File: config.mk
export PLATFORM = asap7
export DESIGN_NAME = xf100_mtimer
export DESIGN_NICKNAME = d
export VERILOG_FILES = /design/src/rtl/xf100_mtimer_pkg.sv /design/src/rtl/xf100_mtimer_bwreg.sv /design/src/rtl/xf100_mtimer.sv
export SDC_FILE = /design/constraint.sdc
export NUM_CORES = 1
export LEC_CHECK = 0
export BUFFER_PORTS_ARGS = -buffer_cell BUFx2_ASAP7_75t_R
export CAP_MARGIN = 20
export CORE_ASPECT_RATIO = 1.4
export CORE_MARGIN = 1.5
export CORE_UTILIZATION = 25
export CORNER = TC
export CTS_CLUSTER_SIZE = 25
export DETAILED_ROUTE_END_ITERATION = 8
export GPL_ROUTABILITY_DRIVEN = 0
export GPL_TIMING_DRIVEN = 0
export PLACE_DENSITY = 0.49
export SLEW_MARGIN = 25
export SYNTH_ARGS = -nofsm -noshare
export SYNTH_HDL_FRONTEND = slang
export SYNTH_SLANG_ARGS = --single-unit
File: constraint.sdc
# times in ps, capacitances in fF
create_clock -name clk -period 600 [get_ports clk]
set_input_delay 90 -clock clk [delete_from_list [all_inputs] [get_ports clk]]
set_output_delay 90 -clock clk [all_outputs]
set_load 1 [all_outputs]
File: src/rtl/xf100_mtimer_pkg.sv
// Shared constants for the xf100 machine timer: register offsets, CTRL field
// positions, reset values and a helper that packs the CTRL read-back word.
package xf100_mtimer_pkg;

    localparam int XF100_MTIMER_AW = 3;

    typedef logic [2:0] reg_off_t;

    localparam reg_off_t XF100_MTIMER_MTIME_LO    = 3'd0;
    localparam reg_off_t XF100_MTIMER_MTIME_HI    = 3'd1;
    localparam reg_off_t XF100_MTIMER_MTIMECMP_LO = 3'd2;
    localparam reg_off_t XF100_MTIMER_MTIMECMP_HI = 3'd3;
    localparam reg_off_t XF100_MTIMER_CTRL        = 3'd4;
    localparam reg_off_t XF100_MTIMER_PRESC       = 3'd5;

    localparam int CTRL_EN_BIT  = 0;
    localparam int CTRL_DIV_LSB = 8;
    localparam int CTRL_DIV_MSB = 15;
    localparam int DIV_W        = CTRL_DIV_MSB - CTRL_DIV_LSB + 1;

    localparam logic [63:0] MTIMECMP_RST = 64'hFFFF_FFFF_FFFF_FFFF;

    function automatic logic [31:0] ctrl_word(input logic [DIV_W-1:0] div, input logic en);
        logic [31:0] w;
        w = '0;
        w[CTRL_DIV_MSB:CTRL_DIV_LSB] = div;
        w[CTRL_EN_BIT] = en;
        return w;
    endfunction

endpackage

File: src/rtl/xf100_mtimer_bwreg.sv
// 32-bit register with per-byte write enables and a full-word load port.
// A byte write takes priority over the load for that lane only.
module xf100_mtimer_bwreg #(
    parameter logic [31:0] RST_VAL = 32'h0
) (
    input  logic        clk,
    input  logic        rst_n,
    input  logic [3:0]  be,
    input  logic [31:0] wdat,
    input  logic        ld,
    input  logic [31:0] ld_dat,
    output logic [31:0] q
);

    genvar gi;
    generate
        for (gi = 0; gi < 4; gi++) begin : g_lane
            logic [7:0] lane_reg;

            always_ff @(posedge clk or negedge rst_n) begin
                if (!rst_n) begin
                    lane_reg <= RST_VAL[8*gi +: 8];
                end else if (be[gi]) begin
                    lane_reg <= wdat[8*gi +: 8];
                end else if (ld) begin
                    lane_reg <= ld_dat[8*gi +: 8];
                end
            end

            assign q[8*gi +: 8] = lane_reg;
        end
    endgenerate

endmodule

File: src/rtl/xf100_mtimer.sv
// Memory-mapped machine timer: prescaled 64-bit mtime, 64-bit mtimecmp, CTRL,
// registered read port and a level interrupt when mtime >= mtimecmp.
module xf100_mtimer
    import xf100_mtimer_pkg::*;
#(
    parameter int AW = XF100_MTIMER_AW
) (
    input  logic          clk,
    input  logic          rst_n,
    input  logic          tmr_i_cs,
    input  logic          tmr_i_wen,
    input  logic [3:0]    tmr_i_mask,
    input  logic [AW-1:0] tmr_i_addr,
    input  logic [7:0]    tmr_i_wdat0,
    input  logic [7:0]    tmr_i_wdat1,
    input  logic [7:0]    tmr_i_wdat2,
    input  logic [7:0]    tmr_i_wdat3,
    output logic [7:0]    tmr_o_rdat0,
    output logic [7:0]    tmr_o_rdat1,
    output logic [7:0]    tmr_o_rdat2,
    output logic [7:0]    tmr_o_rdat3,
    output logic          tmr_o_irq
);

    logic [31:0]      wdat;
    reg_off_t         off;
    logic             wr;
    logic             rd;
    logic [3:0]       be_word [4];
    logic [3:0]       be_ctrl;
    logic [31:0]      word_q  [4];
    logic [31:0]      ld_dat  [4];
    logic [3:0]       ld_vec;
    logic [63:0]      mtime;
    logic [63:0]      mtimecmp;
    logic [63:0]      mtime_inc;
    logic [DIV_W-1:0] div_reg;
    logic [DIV_W-1:0] div_next;
    logic             en_reg;
    logic             en_next;
    logic [DIV_W-1:0] presc_reg;
    logic [DIV_W-1:0] presc_next;
    logic             ctrl_abort;
    logic             tick;
    logic             mtime_wr;
    logic             mtime_ld;
    logic [31:0]      rdat_reg;
    logic [31:0]      rdat_next;
    logic             irq_reg;

    assign wdat = {tmr_i_wdat3, tmr_i_wdat2, tmr_i_wdat1, tmr_i_wdat0};
    assign off  = tmr_i_addr[2:0];
    assign wr   = tmr_i_cs & tmr_i_wen;
    assign rd   = tmr_i_cs & ~tmr_i_wen;

    assign be_ctrl = (wr && off == XF100_MTIMER_CTRL) ? tmr_i_mask : 4'b0000;

    // A write to either mtime word cancels the whole 64-bit increment.
    assign mtime_wr  = wr && (off == XF100_MTIMER_MTIME_LO || off == XF100_MTIMER_MTIME_HI);
    assign mtime     = {word_q[1], word_q[0]};
    assign mtimecmp  = {word_q[3], word_q[2]};
    assign mtime_inc = mtime + 64'd1;
    assign mtime_ld  = tick & ~mtime_wr;

    assign ld_vec    = {1'b0, 1'b0, mtime_ld, mtime_ld};
    assign ld_dat[0] = mtime_inc[31:0];
    assign ld_dat[1] = mtime_inc[63:32];
    assign ld_dat[2] = 32'h0;
    assign ld_dat[3] = 32'h0;

    genvar gi;
    generate
        for (gi = 0; gi < 4; gi++) begin : g_word
            assign be_word[gi] = (wr && off == reg_off_t'(gi)) ? tmr_i_mask : 4'b0000;

            xf100_mtimer_bwreg #(
                .RST_VAL((gi == 2) ? MTIMECMP_RST[31:0] :
                         (gi == 3) ? MTIMECMP_RST[63:32] : 32'h0)
            ) u_word (
                .clk    (clk),
                .rst_n  (rst_n),
                .be     (be_word[gi]),
                .wdat   (wdat),
                .ld     (ld_vec[gi]),
                .ld_dat (ld_dat[gi]),
                .q      (word_q[gi])
            );
        end
    endgenerate

    // Prescaler: presc never exceeds div_reg, so only a CTRL write lowering DIV
    // below the running count needs the abort path.
    always_comb begin
        div_next   = be_ctrl[1] ? wdat[CTRL_DIV_MSB:CTRL_DIV_LSB] : div_reg;
        en_next    = be_ctrl[0] ? wdat[CTRL_EN_BIT] : en_reg;
        ctrl_abort = (div_next < presc_reg);
        tick       = en_reg & (presc_reg == div_reg) & ~ctrl_abort;
        presc_next = presc_reg;
        if (ctrl_abort) begin
            presc_next = '0;
        end else if (en_reg) begin
            presc_next = tick ? '0 : presc_reg + 1'b1;
        end
    end

    always_comb begin
        rdat_next = 32'h0;
        case (off)
            XF100_MTIMER_MTIME_LO:    rdat_next = word_q[0];
            XF100_MTIMER_MTIME_HI:    rdat_next = word_q[1];
            XF100_MTIMER_MTIMECMP_LO: rdat_next = word_q[2];
            XF100_MTIMER_MTIMECMP_HI: rdat_next = word_q[3];
            XF100_MTIMER_CTRL:        rdat_next = ctrl_word(div_reg, en_reg);
            XF100_MTIMER_PRESC:       rdat_next = {{(32-DIV_W){1'b0}}, presc_reg};
            default:                  rdat_next = 32'h0;
        endcase
    end

    always_ff @(posedge clk or negedge rst_n) begin
        if (!rst_n) begin
            div_reg   <= '0;
            en_reg    <= 1'b0;
            presc_reg <= '0;
            rdat_reg  <= 32'h0;
            irq_reg   <= 1'b0;
        end else begin
            div_reg   <= div_next;
            en_reg    <= en_next;
            presc_reg <= presc_next;
            irq_reg   <= (mtime >= mtimecmp);
            if (rd) begin
                rdat_reg <= rdat_next;
            end
        end
    end

    assign tmr_o_rdat0 = rdat_reg[7:0];
    assign tmr_o_rdat1 = rdat_reg[15:8];
    assign tmr_o_rdat2 = rdat_reg[23:16];
    assign tmr_o_rdat3 = rdat_reg[31:24];
    assign tmr_o_irq   = irq_reg;

endmodule

# Yosys cells after proc, flatten, opt, wreduce, memory -nomap -nowiden
# Cells that the tools add are included.
# totals
reg_bits,178
input_bits,43
output_inout_bits,33
elab_cells,90
# classes
eq_ne,6
reduce_logical,17
bitwise,8
muxes,34
magnitude_cmp,2
add_sub_neg,2
# ops
operator,n
$mux W8,28
$pmux W32 S6,1
$add A64 B1 Y64 const B,1
$ge A64 B64 Y1,1
$reduce_bool A2 Y1,9
$mux W4,4
$add A8 B1 Y8 const B,1
$eq A8 B8 Y1,1
$lt A8 B8 Y1,1
$eq A3 B2 Y1 const B,2
$eq A3 B3 Y1 const B,2
$logic_and A1 B1 Y1,6
$and A1 B1 Y1,5
$eq A3 B1 Y1 const B,1
$logic_not A3 Y1,1
$not A1 Y1,3
$mux W2,1
$logic_or A1 B1 Y1,1

# Logic depth before layout (Yosys ltp)
# Gate-level depths: netlist of the first run.
# depth
depth_word,10
mapped_depth,14
depth_no_buf,9

# By module
# Synthesis of the first run repeated with hierarchy kept, for this count alone.
# unflattened
cells_unflattened,1617
area_unflattened_um2,210.404
# modules_own_cells
module,instances,area_each_um2,seq_area_each_um2,cells_per_inst
xf100_mtimer_bwreg,4,28.664,12.131,208
xf100_mtimer,1,95.747,18.954,785

# Worst setup path after synthesis of the first run
# Ideal clock, no wire load.
# synth_path
kind,input to register
from,input port tmr_i_addr[2]
to,register g_word[1].u_word.g_lane[1].lane_reg[0]
required_time_ps,573.3
arrival_ps,450.0
stages,14
setup_time_ps,26.7
slack_ps,123.3
n_path_buf,5
cell_sequence,BUFx2 AND4x1 BUFx3 BUFx3 AOI211x1 OR4x1 OA21x2 AND3x1 AO21x1 BUFx3 BUFx2 AO21x1 OA21x2 NAND3x1
# synth_between
elab_chain_cells,9
word_cells_on_any_way,17
classes_between,1 x order compare; 2 x eq/ne; 4 x mux; 4 x bitwise; 6 x reduce/logical
# synth_lines
element,line,rtl
from (decl),xf100_mtimer.sv:13,"input logic [AW-1:0] tmr_i_addr,"
$eq A3 B3 Y1,xf100_mtimer.sv:56,assign be_ctrl = (wr && off == XF100_MTIMER_CTRL) ? tmr_i_mask : 4'b0000;
$logic_and A1 B1 Y1,xf100_mtimer.sv:56,
$mux W2,xf100_mtimer.sv:56,
$mux W8,xf100_mtimer.sv:94,div_next = be_ctrl[1] ? wdat[CTRL_DIV_MSB:CTRL_DIV_LSB] : div_reg;
$lt A8 B8 Y1,xf100_mtimer.sv:96,ctrl_abort = (div_next < presc_reg);
$not A1 Y1,xf100_mtimer.sv:97,tick = en_reg & (presc_reg == div_reg) & ~ctrl_abort;
$and A1 B1 Y1,xf100_mtimer.sv:97,
$and A1 B1 Y1,xf100_mtimer.sv:63,assign mtime_ld = tick & ~mtime_wr;
$reduce_bool A2 Y1 (no line),--,
to (signal assigned),xf100_mtimer_bwreg.sv:22,lane_reg <= RST_VAL[8*gi +: 8];
to (signal assigned),xf100_mtimer_bwreg.sv:24,lane_reg <= wdat[8*gi +: 8];
to (signal assigned),xf100_mtimer_bwreg.sv:26,lane_reg <= ld_dat[8*gi +: 8];
to (decl),xf100_mtimer_bwreg.sv:18,logic [7:0] lane_reg;
# Several ways; a longest one is shown, not always the timed one.
# A chain may end at the register's enable or synchronous reset.

# Worst setup path after layout of the first run
# layout_path
from,register g_word[0].u_word.g_lane[0].lane_reg[0]
to,register g_word[1].u_word.g_lane[3].lane_reg[4]
# layout_between
elab_chain_cells,3
# layout_lines
element,line,rtl
from (decl),xf100_mtimer_bwreg.sv:18,
from (signal assigned),xf100_mtimer_bwreg.sv:22,
from (signal assigned),xf100_mtimer_bwreg.sv:24,
from (signal assigned),xf100_mtimer_bwreg.sv:26,
$add A64 B1 Y64,xf100_mtimer.sv:62,assign mtime_inc = mtime + 64'd1;
$mux W8,xf100_mtimer_bwreg.sv:25,end else if (ld) begin
$mux W8,xf100_mtimer_bwreg.sv:23,end else if (be[gi]) begin
to (signal assigned),xf100_mtimer_bwreg.sv:22,
to (signal assigned),xf100_mtimer_bwreg.sv:24,
to (signal assigned),xf100_mtimer_bwreg.sv:26,
to (decl),xf100_mtimer_bwreg.sv:18,
# Every way passes these cells. The select of a mux whose other input is x is not followed.

==> flow_metrics.tcl, run 1 <==
set metrics [dict create \
    finClkSkew_ps 7.94 \
    wl_per_cell_microns 3.33 \
    clock-sinks 178 \
    h-tree-depth 4 \
    hp-class "in -> async" \
    io_buffers 72 \
    dieArea_sq_um 876 \
    p_comb_share_pct 35.2 \
    worstMarginPinSlew_ps 131 \
    m3_wirelength_microns 3240 \
    leakagePower_uw 0.143 \
    netlist_instances 1309 \
    cp-start-kind "flip-flop" \
    drv_cap 0 \
    nNetsFinal 1623 \
    synth.top_cells.by_count "DFFASRHQNx1 (178), INVx1 (149), AO21x1 (144)" \
    overflow 0 \
    synth_comb_area_leader "compound AO/OA/AOI/OAI gates" \
    finalMaxSlewViolations 0 \
    fin_crit_ps 539 \
    clk_pin_slew_ps 14 \
    grt_usage_pct 8.19 \
    status "finished clean" \
    die_w_microns 25.4 \
    ys_seq_area_share_pct 38.3 \
    pwr-share-seq_pct 38.5 \
    critPathKind "reg -> reg" \
    final_core_util_pct 29.4 \
    crit_fanout 7 \
    rr_worst_depth 9 \
    period_share_pct 89.9 \
    p_switching_uw 535 \
    yosysTopAreaCell "DFFASRHQNx1" \
    yosys.cell_count.top_type "DFFASRHQNx1" \
    syn_area_per_cell_sq_um 0.135 \
    ys_top_cells_by_area "DFFASRHQNx1 (38%), AO21x1 (7.1%), NOR2x1 (5.2%)" \
    r2r_start "g_word[0].u_word.g_lane[0].lane_reg[0]" \
    fp-row-count 115 \
    route.m4.wl_microns 477 \
    arrival_ps 601 \
    n_fill_cell 3245 \
    drive_gt1_share_pct 29.4 \
    drc 0 \
    fmax_ghz 1.85 \
    clkLatencyLatePin_ps 85 \
    drt-total-wl_microns 6060 \
    grt_max_degree 52 \
    swShare_pct 36.1 \
    place_inst 1791 \
    relSlewSlack_pct 59.1 \
    yosys_warnings 1 \
    post_cts_resized 0 \
    synth_top_area_share_pct 38.3 \
    numCtsBuffers 17 \
    start_util_pct 25.3 \
    synth-simple-area-share_pct 20.3 \
    synth_ff_type "DFFASRHQNx1" \
    clk_path_buf_depth 2 \
    m2_length_microns 2150 \
    final_cells 1823 \
    netlist_area_sq_um 176 \
    p_clk_share_pct 26.3 \
    crit_path_end_kind "flip-flop" \
    vias 14600 \
    ys_types 37 \
    setup_viol 0 \
    synth_adder_area_share_pct 1.56 \
    viasPerCell 8.03 \
    async_reset_ff_share_pct 100 \
    largest_reg_flops 128 \
    area_growth_pct 16.2 \
    cts_tree "done" \
    crit_required_ps 662 \
    grt_pass1_wl_microns 8460 \
    dpl.hpwl_microns 4610 \
    place_ws_ps 57.1 \
    core_area_sq_um 696 \
    chipHeight_microns 34.4 \
    grt_pass1_vias 12600 \
    io_pins 76 \
    cts-root-buf "BUFx8" \
    ff2ff_setup_slack_ps 61 \
    cts_setup_buffers 0 \
    p_per_area_mw_per_mm2 7240 \
    drt_iter0_markers 395 \
    ys_ff_latch 178 \
    p_int_uw 948 \
    synth_compound_area_share_pct 27.8 \
    hold_violations 0 \
    reg2reg_to "g_word[1].u_word.g_lane[3].lane_reg[4]" \
    dr.pass1.iters 4 \
    synthXorXnorAreaFrac_pct 5.01 \
    fin_ws_ps 60.5 \
    antenna_cells 0 \
    vdd_ir_drop_max_v 0.00233 \
    rsz0062_at_grt "no" \
    cts.hold.buffers_added 0 \
    detail-route-antenna-nets 0 \
]
layer usage:
metal	vias to the layer above	global-route usage [%]	part of all wire (%)
M4	114	2.05	7.9
M2	8528	17.2	35
M3	952	18.1	53
M6	0	0	0
M7	-	0	0
M5	0	2.28	3.2
M1	5042	-	-
logic make-up (layout without fill, tap and decap cells):
group                    Yosys count  after routing
AO/OA/AOI/OAI                    433            433
AND/OR/NAND/NOR                  393            393
buffers and inverters            228            335
flip-flops                       178            178
XOR/XNOR                          55             55
adder cells (fa/ha/maj)           21             21
other                              1            178
worst max-delay path by stage:
stage	end	cells past startpoint	startpoint
after global routing	g_word[1].u_word.g_lane[3].lane_reg[4]	9	g_word[0].u_word.g_lane[0].lane_reg[0]
after CTS	g_word[1].u_word.g_lane[3].lane_reg[4]	9	g_word[0].u_word.g_lane[0].lane_reg[0]
after floorplan	g_word[1].u_word.g_lane[1].lane_reg[0]	14	tmr_i_addr[2]
final	g_word[1].u_word.g_lane[3].lane_reg[4]	9	g_word[0].u_word.g_lane[0].lane_reg[0]
after detailed placement	g_word[1].u_word.g_lane[1].lane_reg[0]	14	tmr_i_addr[2]
after global placement	g_word[3].u_word.g_lane[3].lane_reg[5]	1	rst_n
through the flow:
stage               power, uW  hold WS (ps)  setup TNS (ps)  area [sq um]
finish                   1480          9.56               0           205
global route             1530          2.98               0           205
CTS                      1480          6.18               0           205
detailed placement       1090          58.3               0           197
global placement         1090          58.0           -2655           196
floorplan                 973          56.0               0           184
final cells by class:
| cell class | instances | area (sq um) | area share (%) |
|---|---|---|---|
| inverters | 149 | 6.52 | 3.18 |
| multi-input cells | 902 | 96.5 | 47.1 |
| plain buffers | 79 | 5.83 | 2.85 |
| well taps | 230 | 6.71 | 3.27 |
| clock buffers | 24 | 6.42 | 3.13 |
| clock inverters | 8 | 0.991 | 0.484 |
| flip-flops and latches | 178 | 67.5 | 32.9 |
| repair buffers | 75 | 6.66 | 3.25 |
| tie cells | 178 | 7.79 | 3.80 |
critical path, stage by stage, from the launching register on:
cell	delay, ps
DFFASRHQNx1	85
OR5x1	66
OR5x1	73
OR5x1	70
OR4x1	60
OR3x1	49
OR3x1	43
OR2x2	29
AOI21x1	11
AO221x1	24
power groups by stage:
stage          clock network, uW  registers [uW]  logic [uW]
3_5_place_dp                   0             575         518
5_1_grt                      406             577         545
2_1_floorplan                  0             540         433
4_1_cts                      395             569         520
3_3_place_gp                   0             577         511
6_report                     390             571         522
cells in the final DEF (no fill, tap or decap), types with 26 or more instances in the layout:
| master | netlist | layout |
|---|---|---|
| DFFASRHQNx1 | 178 | 178 |
| TIEHIx1 | 1 | 178 |
| INVx1 | 149 | 149 |
| BUFx2 | 74 | 147 |
| AO21x1 | 144 | 144 |
| NOR2x1 | 105 | 105 |
| AND3x1 | 72 | 72 |
| OA211x2 | 57 | 57 |
| AOI21x1 | 46 | 46 |
| XNOR2x2 | 46 | 46 |
| AND2x2 | 45 | 45 |
| NAND2x1 | 43 | 43 |
| OR3x1 | 43 | 43 |
| OA21x2 | 33 | 33 |
| OAI21x1 | 30 | 30 |
| AO32x1 | 30 | 30 |
| OR2x2 | 26 | 26 |
No activity file was read; power rests on OpenSTA's default activity.
==> run 2: changes to the inputs <==
--- a/config.mk
+++ b/config.mk
@@ -5,7 +5,7 @@
 export SDC_FILE = /design/constraint.sdc
 export NUM_CORES = 1
 export LEC_CHECK = 0
-export BUFFER_PORTS_ARGS = -buffer_cell BUFx2_ASAP7_75t_R
+export BUFFER_PORTS_ARGS = -buffer_cell BUFx4_ASAP7_75t_R
 export CAP_MARGIN = 20
 export CORE_ASPECT_RATIO = 1.4
 export CORE_MARGIN = 1.5
@@ -16,6 +16,7 @@
 export GPL_ROUTABILITY_DRIVEN = 0
 export GPL_TIMING_DRIVEN = 0
 export PLACE_DENSITY = 0.49
+export SETUP_SLACK_MARGIN = 2.0
 export SLEW_MARGIN = 25
 export SYNTH_ARGS = -nofsm -noshare
 export SYNTH_HDL_FRONTEND = slang
==> flow_metrics.tcl, run 2 (same netlist as run 1, synthesis figures left out) <==
set metrics [dict create \
    antenna_cells 0 \
    crit_top_cell "OR5x1" \
    h-tree-depth 4 \
    rr_worst_depth 9 \
    relSlewSlack_pct 57.0 \
    grt_usage_pct 8.13 \
    dpl.hpwl_microns 4580 \
    reg2reg_to "g_word[1].u_word.g_lane[3].lane_reg[4]" \
    viasPerCell 8.04 \
    crit_path_end "g_word[1].u_word.g_lane[3].lane_reg[4]" \
    crit_path_end_kind "flip-flop" \
    cp-start-kind "flip-flop" \
    fmax_ghz 1.85 \
    status "finished clean" \
    clk_path_buf_depth 2 \
    drive_gt1_share_pct 29.4 \
    vias 14700 \
    largest_reg_flops 128 \
    cts_setup_buffers 0 \
    core_area_sq_um 696 \
    nNetsFinal 1624 \
    dr.pass1.iters 4 \
    post_cts_resized 0 \
    setup_viol 0 \
    detail-route-antenna-nets 0 \
    cts.hold.buffers_added 1 \
    crit_start "g_word[0].u_word.g_lane[0].lane_reg[0]" \
    vdd_ir_drop_max_v 0.00193 \
    use_m3_pct 18.0 \
    arrival_ps 600 \
    grt_max_degree 66 \
    clock-sinks 178 \
    hp-class "in -> async" \
    finClkSkew_ps 12.6 \
    drt_iter0_markers 409 \
    r2r_start "g_word[0].u_word.g_lane[0].lane_reg[0]" \
    route.m4.wl_microns 476 \
    drt-total-wl_microns 6010 \
    die_w_microns 25.4 \
    finalMaxSlewViolations 0 \
    top_usage_layer "M3" \
    final_core_util_pct 29.7 \
    use_m2_pct 17.3 \
    final_cell_mix "DFFASRHQNx1 (178), TIEHIx1 (178), INVx1 (149)" \
    fin_crit_ps 540 \
    io_pins 76 \
    leakagePower_uw 0.146 \
    cp_slowest_cell "DFFASRHQNx1" \
    ff2ff_setup_slack_ps 60 \
    rsz0062_at_grt "no" \
    worstMarginPinSlew_ps 138 \
    clkLatencyLatePin_ps 89 \
    drc 0 \
    wl_per_cell_microns 3.30 \
    cts_tree "done" \
    m3_wirelength_microns 3200 \
    start_util_pct 25.3 \
    critPathKind "reg -> reg" \
    setup_tns_ps 0 \
    grt_pass1_vias 12600 \
    dieArea_sq_um 876 \
    chipHeight_microns 34.4 \
    clk_pin_slew_ps 14 \
    io_buffers 72 \
    period_share_pct 90.0 \
    crit_fanout 7 \
    overflow 0 \
    drv_cap 0 \
    hold_violations 0 \
    crit_required_ps 660 \
    area_growth_pct 17.2 \
    m2_length_microns 2160 \
    fp-row-count 115 \
    grt_util_m4_pct 1.79 \
    cts-root-buf "BUFx8" \
    cp_cell_sequence "OR5x1 > OR5x1 > OR5x1 > OR4x1 > OR3x1 > OR3x1 > OR2x2 > AOI21x1 > AO221x1" \
    p_per_area_mw_per_mm2 7180 \
    max_stage_delay_ps 85 \
    numCtsBuffers 17 \
    grt_pass1_wl_microns 8400 \
]
## run 2: cell types whose count changed in the layout (fill, tap and decap cells not counted), sizes merged
cell / delta
BUF: -1
CKINVDC: -1
INV: +2
## run 2: area by class of cell
class,count,area (sq um)
clock buffer,22,6.17
tap,230,6.71
timing repair buffer,76,8.81
fill,3238,489
multi-input combinational,902,96.5
inverter,149,6.52
buffer,79,5.83
tie,178,7.79
clock inverter,9,0.860
sequential,178,67.5
## run 2: through the flow
| stage | worst slack (ps) | area [sq um] | hold slack [ps] | total power, uW | std cells |
|---|---|---|---|---|---|
| after floorplan | 123 | 184 | 56.0 | 973 | 1486 |
| after global placement | 60.1 | 198 | 58.0 | 1100 | 1788 |
| after detailed placement | 59.6 | 200 | 58.3 | 1100 | 1791 |
| after CTS | 67.0 | 207 | 16.7 | 1480 | 1823 |
| after global routing | 57.8 | 207 | 14.8 | 1530 | 1823 |
| final | 60.0 | 207 | 17.1 | 1480 | 1823 |
## run 2: worst min-delay path by stage
stage	to	slack [ps]	cells past startpoint
final	rdat_reg[14]	17	2
after global placement	rdat_reg[22]	58	1
after CTS	rdat_reg[14]	17	2
after floorplan	rdat_reg[17]	56	1
after detailed placement	rdat_reg[10]	58	1
after global routing	rdat_reg[14]	15	2
## run 2: power by group
group	total (uW)	switching, uW	leakage, uW	internal [uW]
Sequential	570	139	0.0316	431
Clock	382	158	0.0107	225
Combinational	531	236	0.104	295
Total	1480	532	0.146	951
## run 2: layer usage
layer	vias to the layer above	part of all wire (%)
M6	0	0
M3	982	53
M4	98	7.9
M7	-	0
M1	5042	-
M5	0	2.7
M2	8530	36
## run 2: worst max-delay path: cells and delay by family, from the launching register on
kind | cells | cell delay [ps]
simple gates | 7 | 390
flops | 1 | 85
compound gates | 2 | 35
==> run 3: changes to the inputs <==
--- a/config.mk
+++ b/config.mk
@@ -15,7 +15,7 @@
 export DETAILED_ROUTE_END_ITERATION = 8
 export GPL_ROUTABILITY_DRIVEN = 0
 export GPL_TIMING_DRIVEN = 0
-export PLACE_DENSITY = 0.49
+export PLACE_DENSITY = 0.46
 export SETUP_SLACK_MARGIN = 2.0
 export SLEW_MARGIN = 25
 export SYNTH_ARGS = -nofsm -noshare
==> flow_metrics.tcl, run 3 (same netlist as run 1, synthesis figures left out) <==
set metrics [dict create \
    grt_pass1_wl_microns 8620 \
    drc 0 \
    largest_reg_flops 128 \
    crit_required_ps 662 \
    postLayoutCellArea_sq_um 207 \
    worstMarginPinSlew_ps 146 \
    viasPerCell 7.93 \
    grt_usage_pct 8.41 \
    crit_buf_inv 0 \
    chipHeight_microns 34.4 \
    wl_per_cell_microns 3.39 \
    relSlewSlack_pct 54.4 \
    m2_length_microns 2210 \
    final_core_util_pct 29.7 \
    dpl.hpwl_microns 4720 \
    rr_worst_depth 9 \
    crit_path_end "g_word[1].u_word.g_lane[3].lane_reg[4]" \
    rsz0062_at_grt "no" \
    cp-start-kind "flip-flop" \
    clk_path_buf_depth 2 \
    overflow 0 \
    crit_top_cell "OR5x1" \
    drt-total-wl_microns 6190 \
    clock-sinks 178 \
    cp_top_family "simple AND/OR/NAND/NOR gates" \
    final_cell_mix "DFFASRHQNx1 (178), TIEHIx1 (178), INVx1 (149)" \
    vias 14500 \
    core_area_sq_um 696 \
    finalMaxSlewViolations 0 \
    place_area_sq_um 200 \
    grt_pass1_vias 12700 \
    drv_cap 0 \
    reg2reg_to "g_word[1].u_word.g_lane[3].lane_reg[4]" \
    fin_crit_ps 547 \
    period_share_pct 91.1 \
    antenna_cells 0 \
    critPathKind "reg -> reg" \
    m3_wirelength_microns 3380 \
    crit_start "g_word[0].u_word.g_lane[0].lane_reg[0]" \
    power_uw 1490 \
    ff2ff_setup_slack_ps 53 \
    crit_fanout 7 \
    area_growth_pct 17.2 \
    n_fill_cell 3336 \
    clk_pin_slew_ps 15 \
    p_per_area_mw_per_mm2 7210 \
    io_buffers 72 \
    io_pins 76 \
    grt_max_degree 61 \
    setup_tns_ps 0 \
    max_stage_delay_ps 84 \
    post_cts_resized 0 \
    vdd_ir_drop_max_v 0.00187 \
    hold_violations 0 \
    cts_setup_buffers 0 \
    route.m4.wl_microns 419 \
    fmax_ghz 1.83 \
    cts_tree "done" \
    cp.depth 9 \
    r2r_start "g_word[0].u_word.g_lane[0].lane_reg[0]" \
    drive_gt1_share_pct 29.4 \
    cts.hold.buffers_added 0 \
    setup_viol 0 \
    dieArea_sq_um 876 \
    leakagePower_uw 0.146 \
    finClkSkew_ps 8.60 \
    dr.pass1.iters 4 \
    drt_iter0_markers 270 \
    arrival_ps 609 \
    cts-root-buf "BUFx8" \
    nNetsFinal 1623 \
    hp-class "in -> async" \
    detail-route-antenna-nets 0 \
    fin_hold_ws_ps 5.75 \
    numCtsBuffers 17 \
    h-tree-depth 4 \
    fp-row-count 115 \
    start_util_pct 25.3 \
    die_w_microns 25.4 \
    crit_path_end_kind "flip-flop" \
    cp_slowest_cell "DFFASRHQNx1" \
    clkLatencyLatePin_ps 86 \
    cp_cell_sequence "OR5x1 > OR5x1 > OR5x1 > OR4x1 > OR3x1 > OR3x1 > OR2x2 > AOI21x1 > AO221x1" \
    status "finished clean" \
]
run 3: changes by cell type in the layout (fill, tap and decap cells not counted), sizes merged:
cell / before / now
INV: 158 / 157
BUF: 177 / 178
run 3: worst min-delay path by stage:
| stage | cells past startpoint | to | start |
|---|---|---|---|
| 2_1_floorplan | 1 | rdat_reg[17] | rdat_reg[17] |
| 3_5_place_dp | 1 | rdat_reg[11] | rdat_reg[11] |
| 4_1_cts | 1 | g_word[0].u_word.g_lane[2].lane_reg[0] | rst_n |
| 3_3_place_gp | 1 | rdat_reg[22] | rdat_reg[22] |
| 6_report | 1 | rdat_reg[12] | rst_n |
| 5_1_grt | 1 | rdat_reg[12] | rst_n |
run 3: final cells by class:
cell class	instances	area (sq um)	share of cell area, %
Clock inverter	8	0.816	0.395
Tap cell	230	6.71	3.25
Sequential cell	178	67.5	32.6
Tie cell	178	7.79	3.77
Timing Repair Buffer	75	8.73	4.23
Clock buffer	24	6.31	3.05
Inverter	149	6.52	3.15
Multi-Input combinational cell	902	96.5	46.7
Buffer	79	5.83	2.82
run 3: power breakdown:
part / internal (uW) / switching (uW)
logic: 295 / 238
clock network: 228 / 161
registers: 431 / 138
run 3: layer usage:
metal,part of all wire (%),track usage [%],vias up
M1,-,-,5041
M2,36,17.2,8518
M3,55,19.1,788
M4,6.8,2.10,116
M5,2.8,2.13,0
M6,0,0,0
M7,0,0,-
run 3: worst reg2reg max path: stages, from the launching register on:
cell         delay [ps]
DFFASRHQNx1          84
OR5x1                66
OR5x1                74
OR5x1                73
OR4x1                63
OR3x1                52
OR3x1                47
OR2x2                31
AOI21x1              11
AO221x1              24
run 3: stage by stage:
stage,setup WS [ps],cells
floorplan,123,1486
finish,53.3,1823
global route,47.2,1823
detailed placement,58.3,1791
CTS,57.8,1823
global placement,57.4,1788
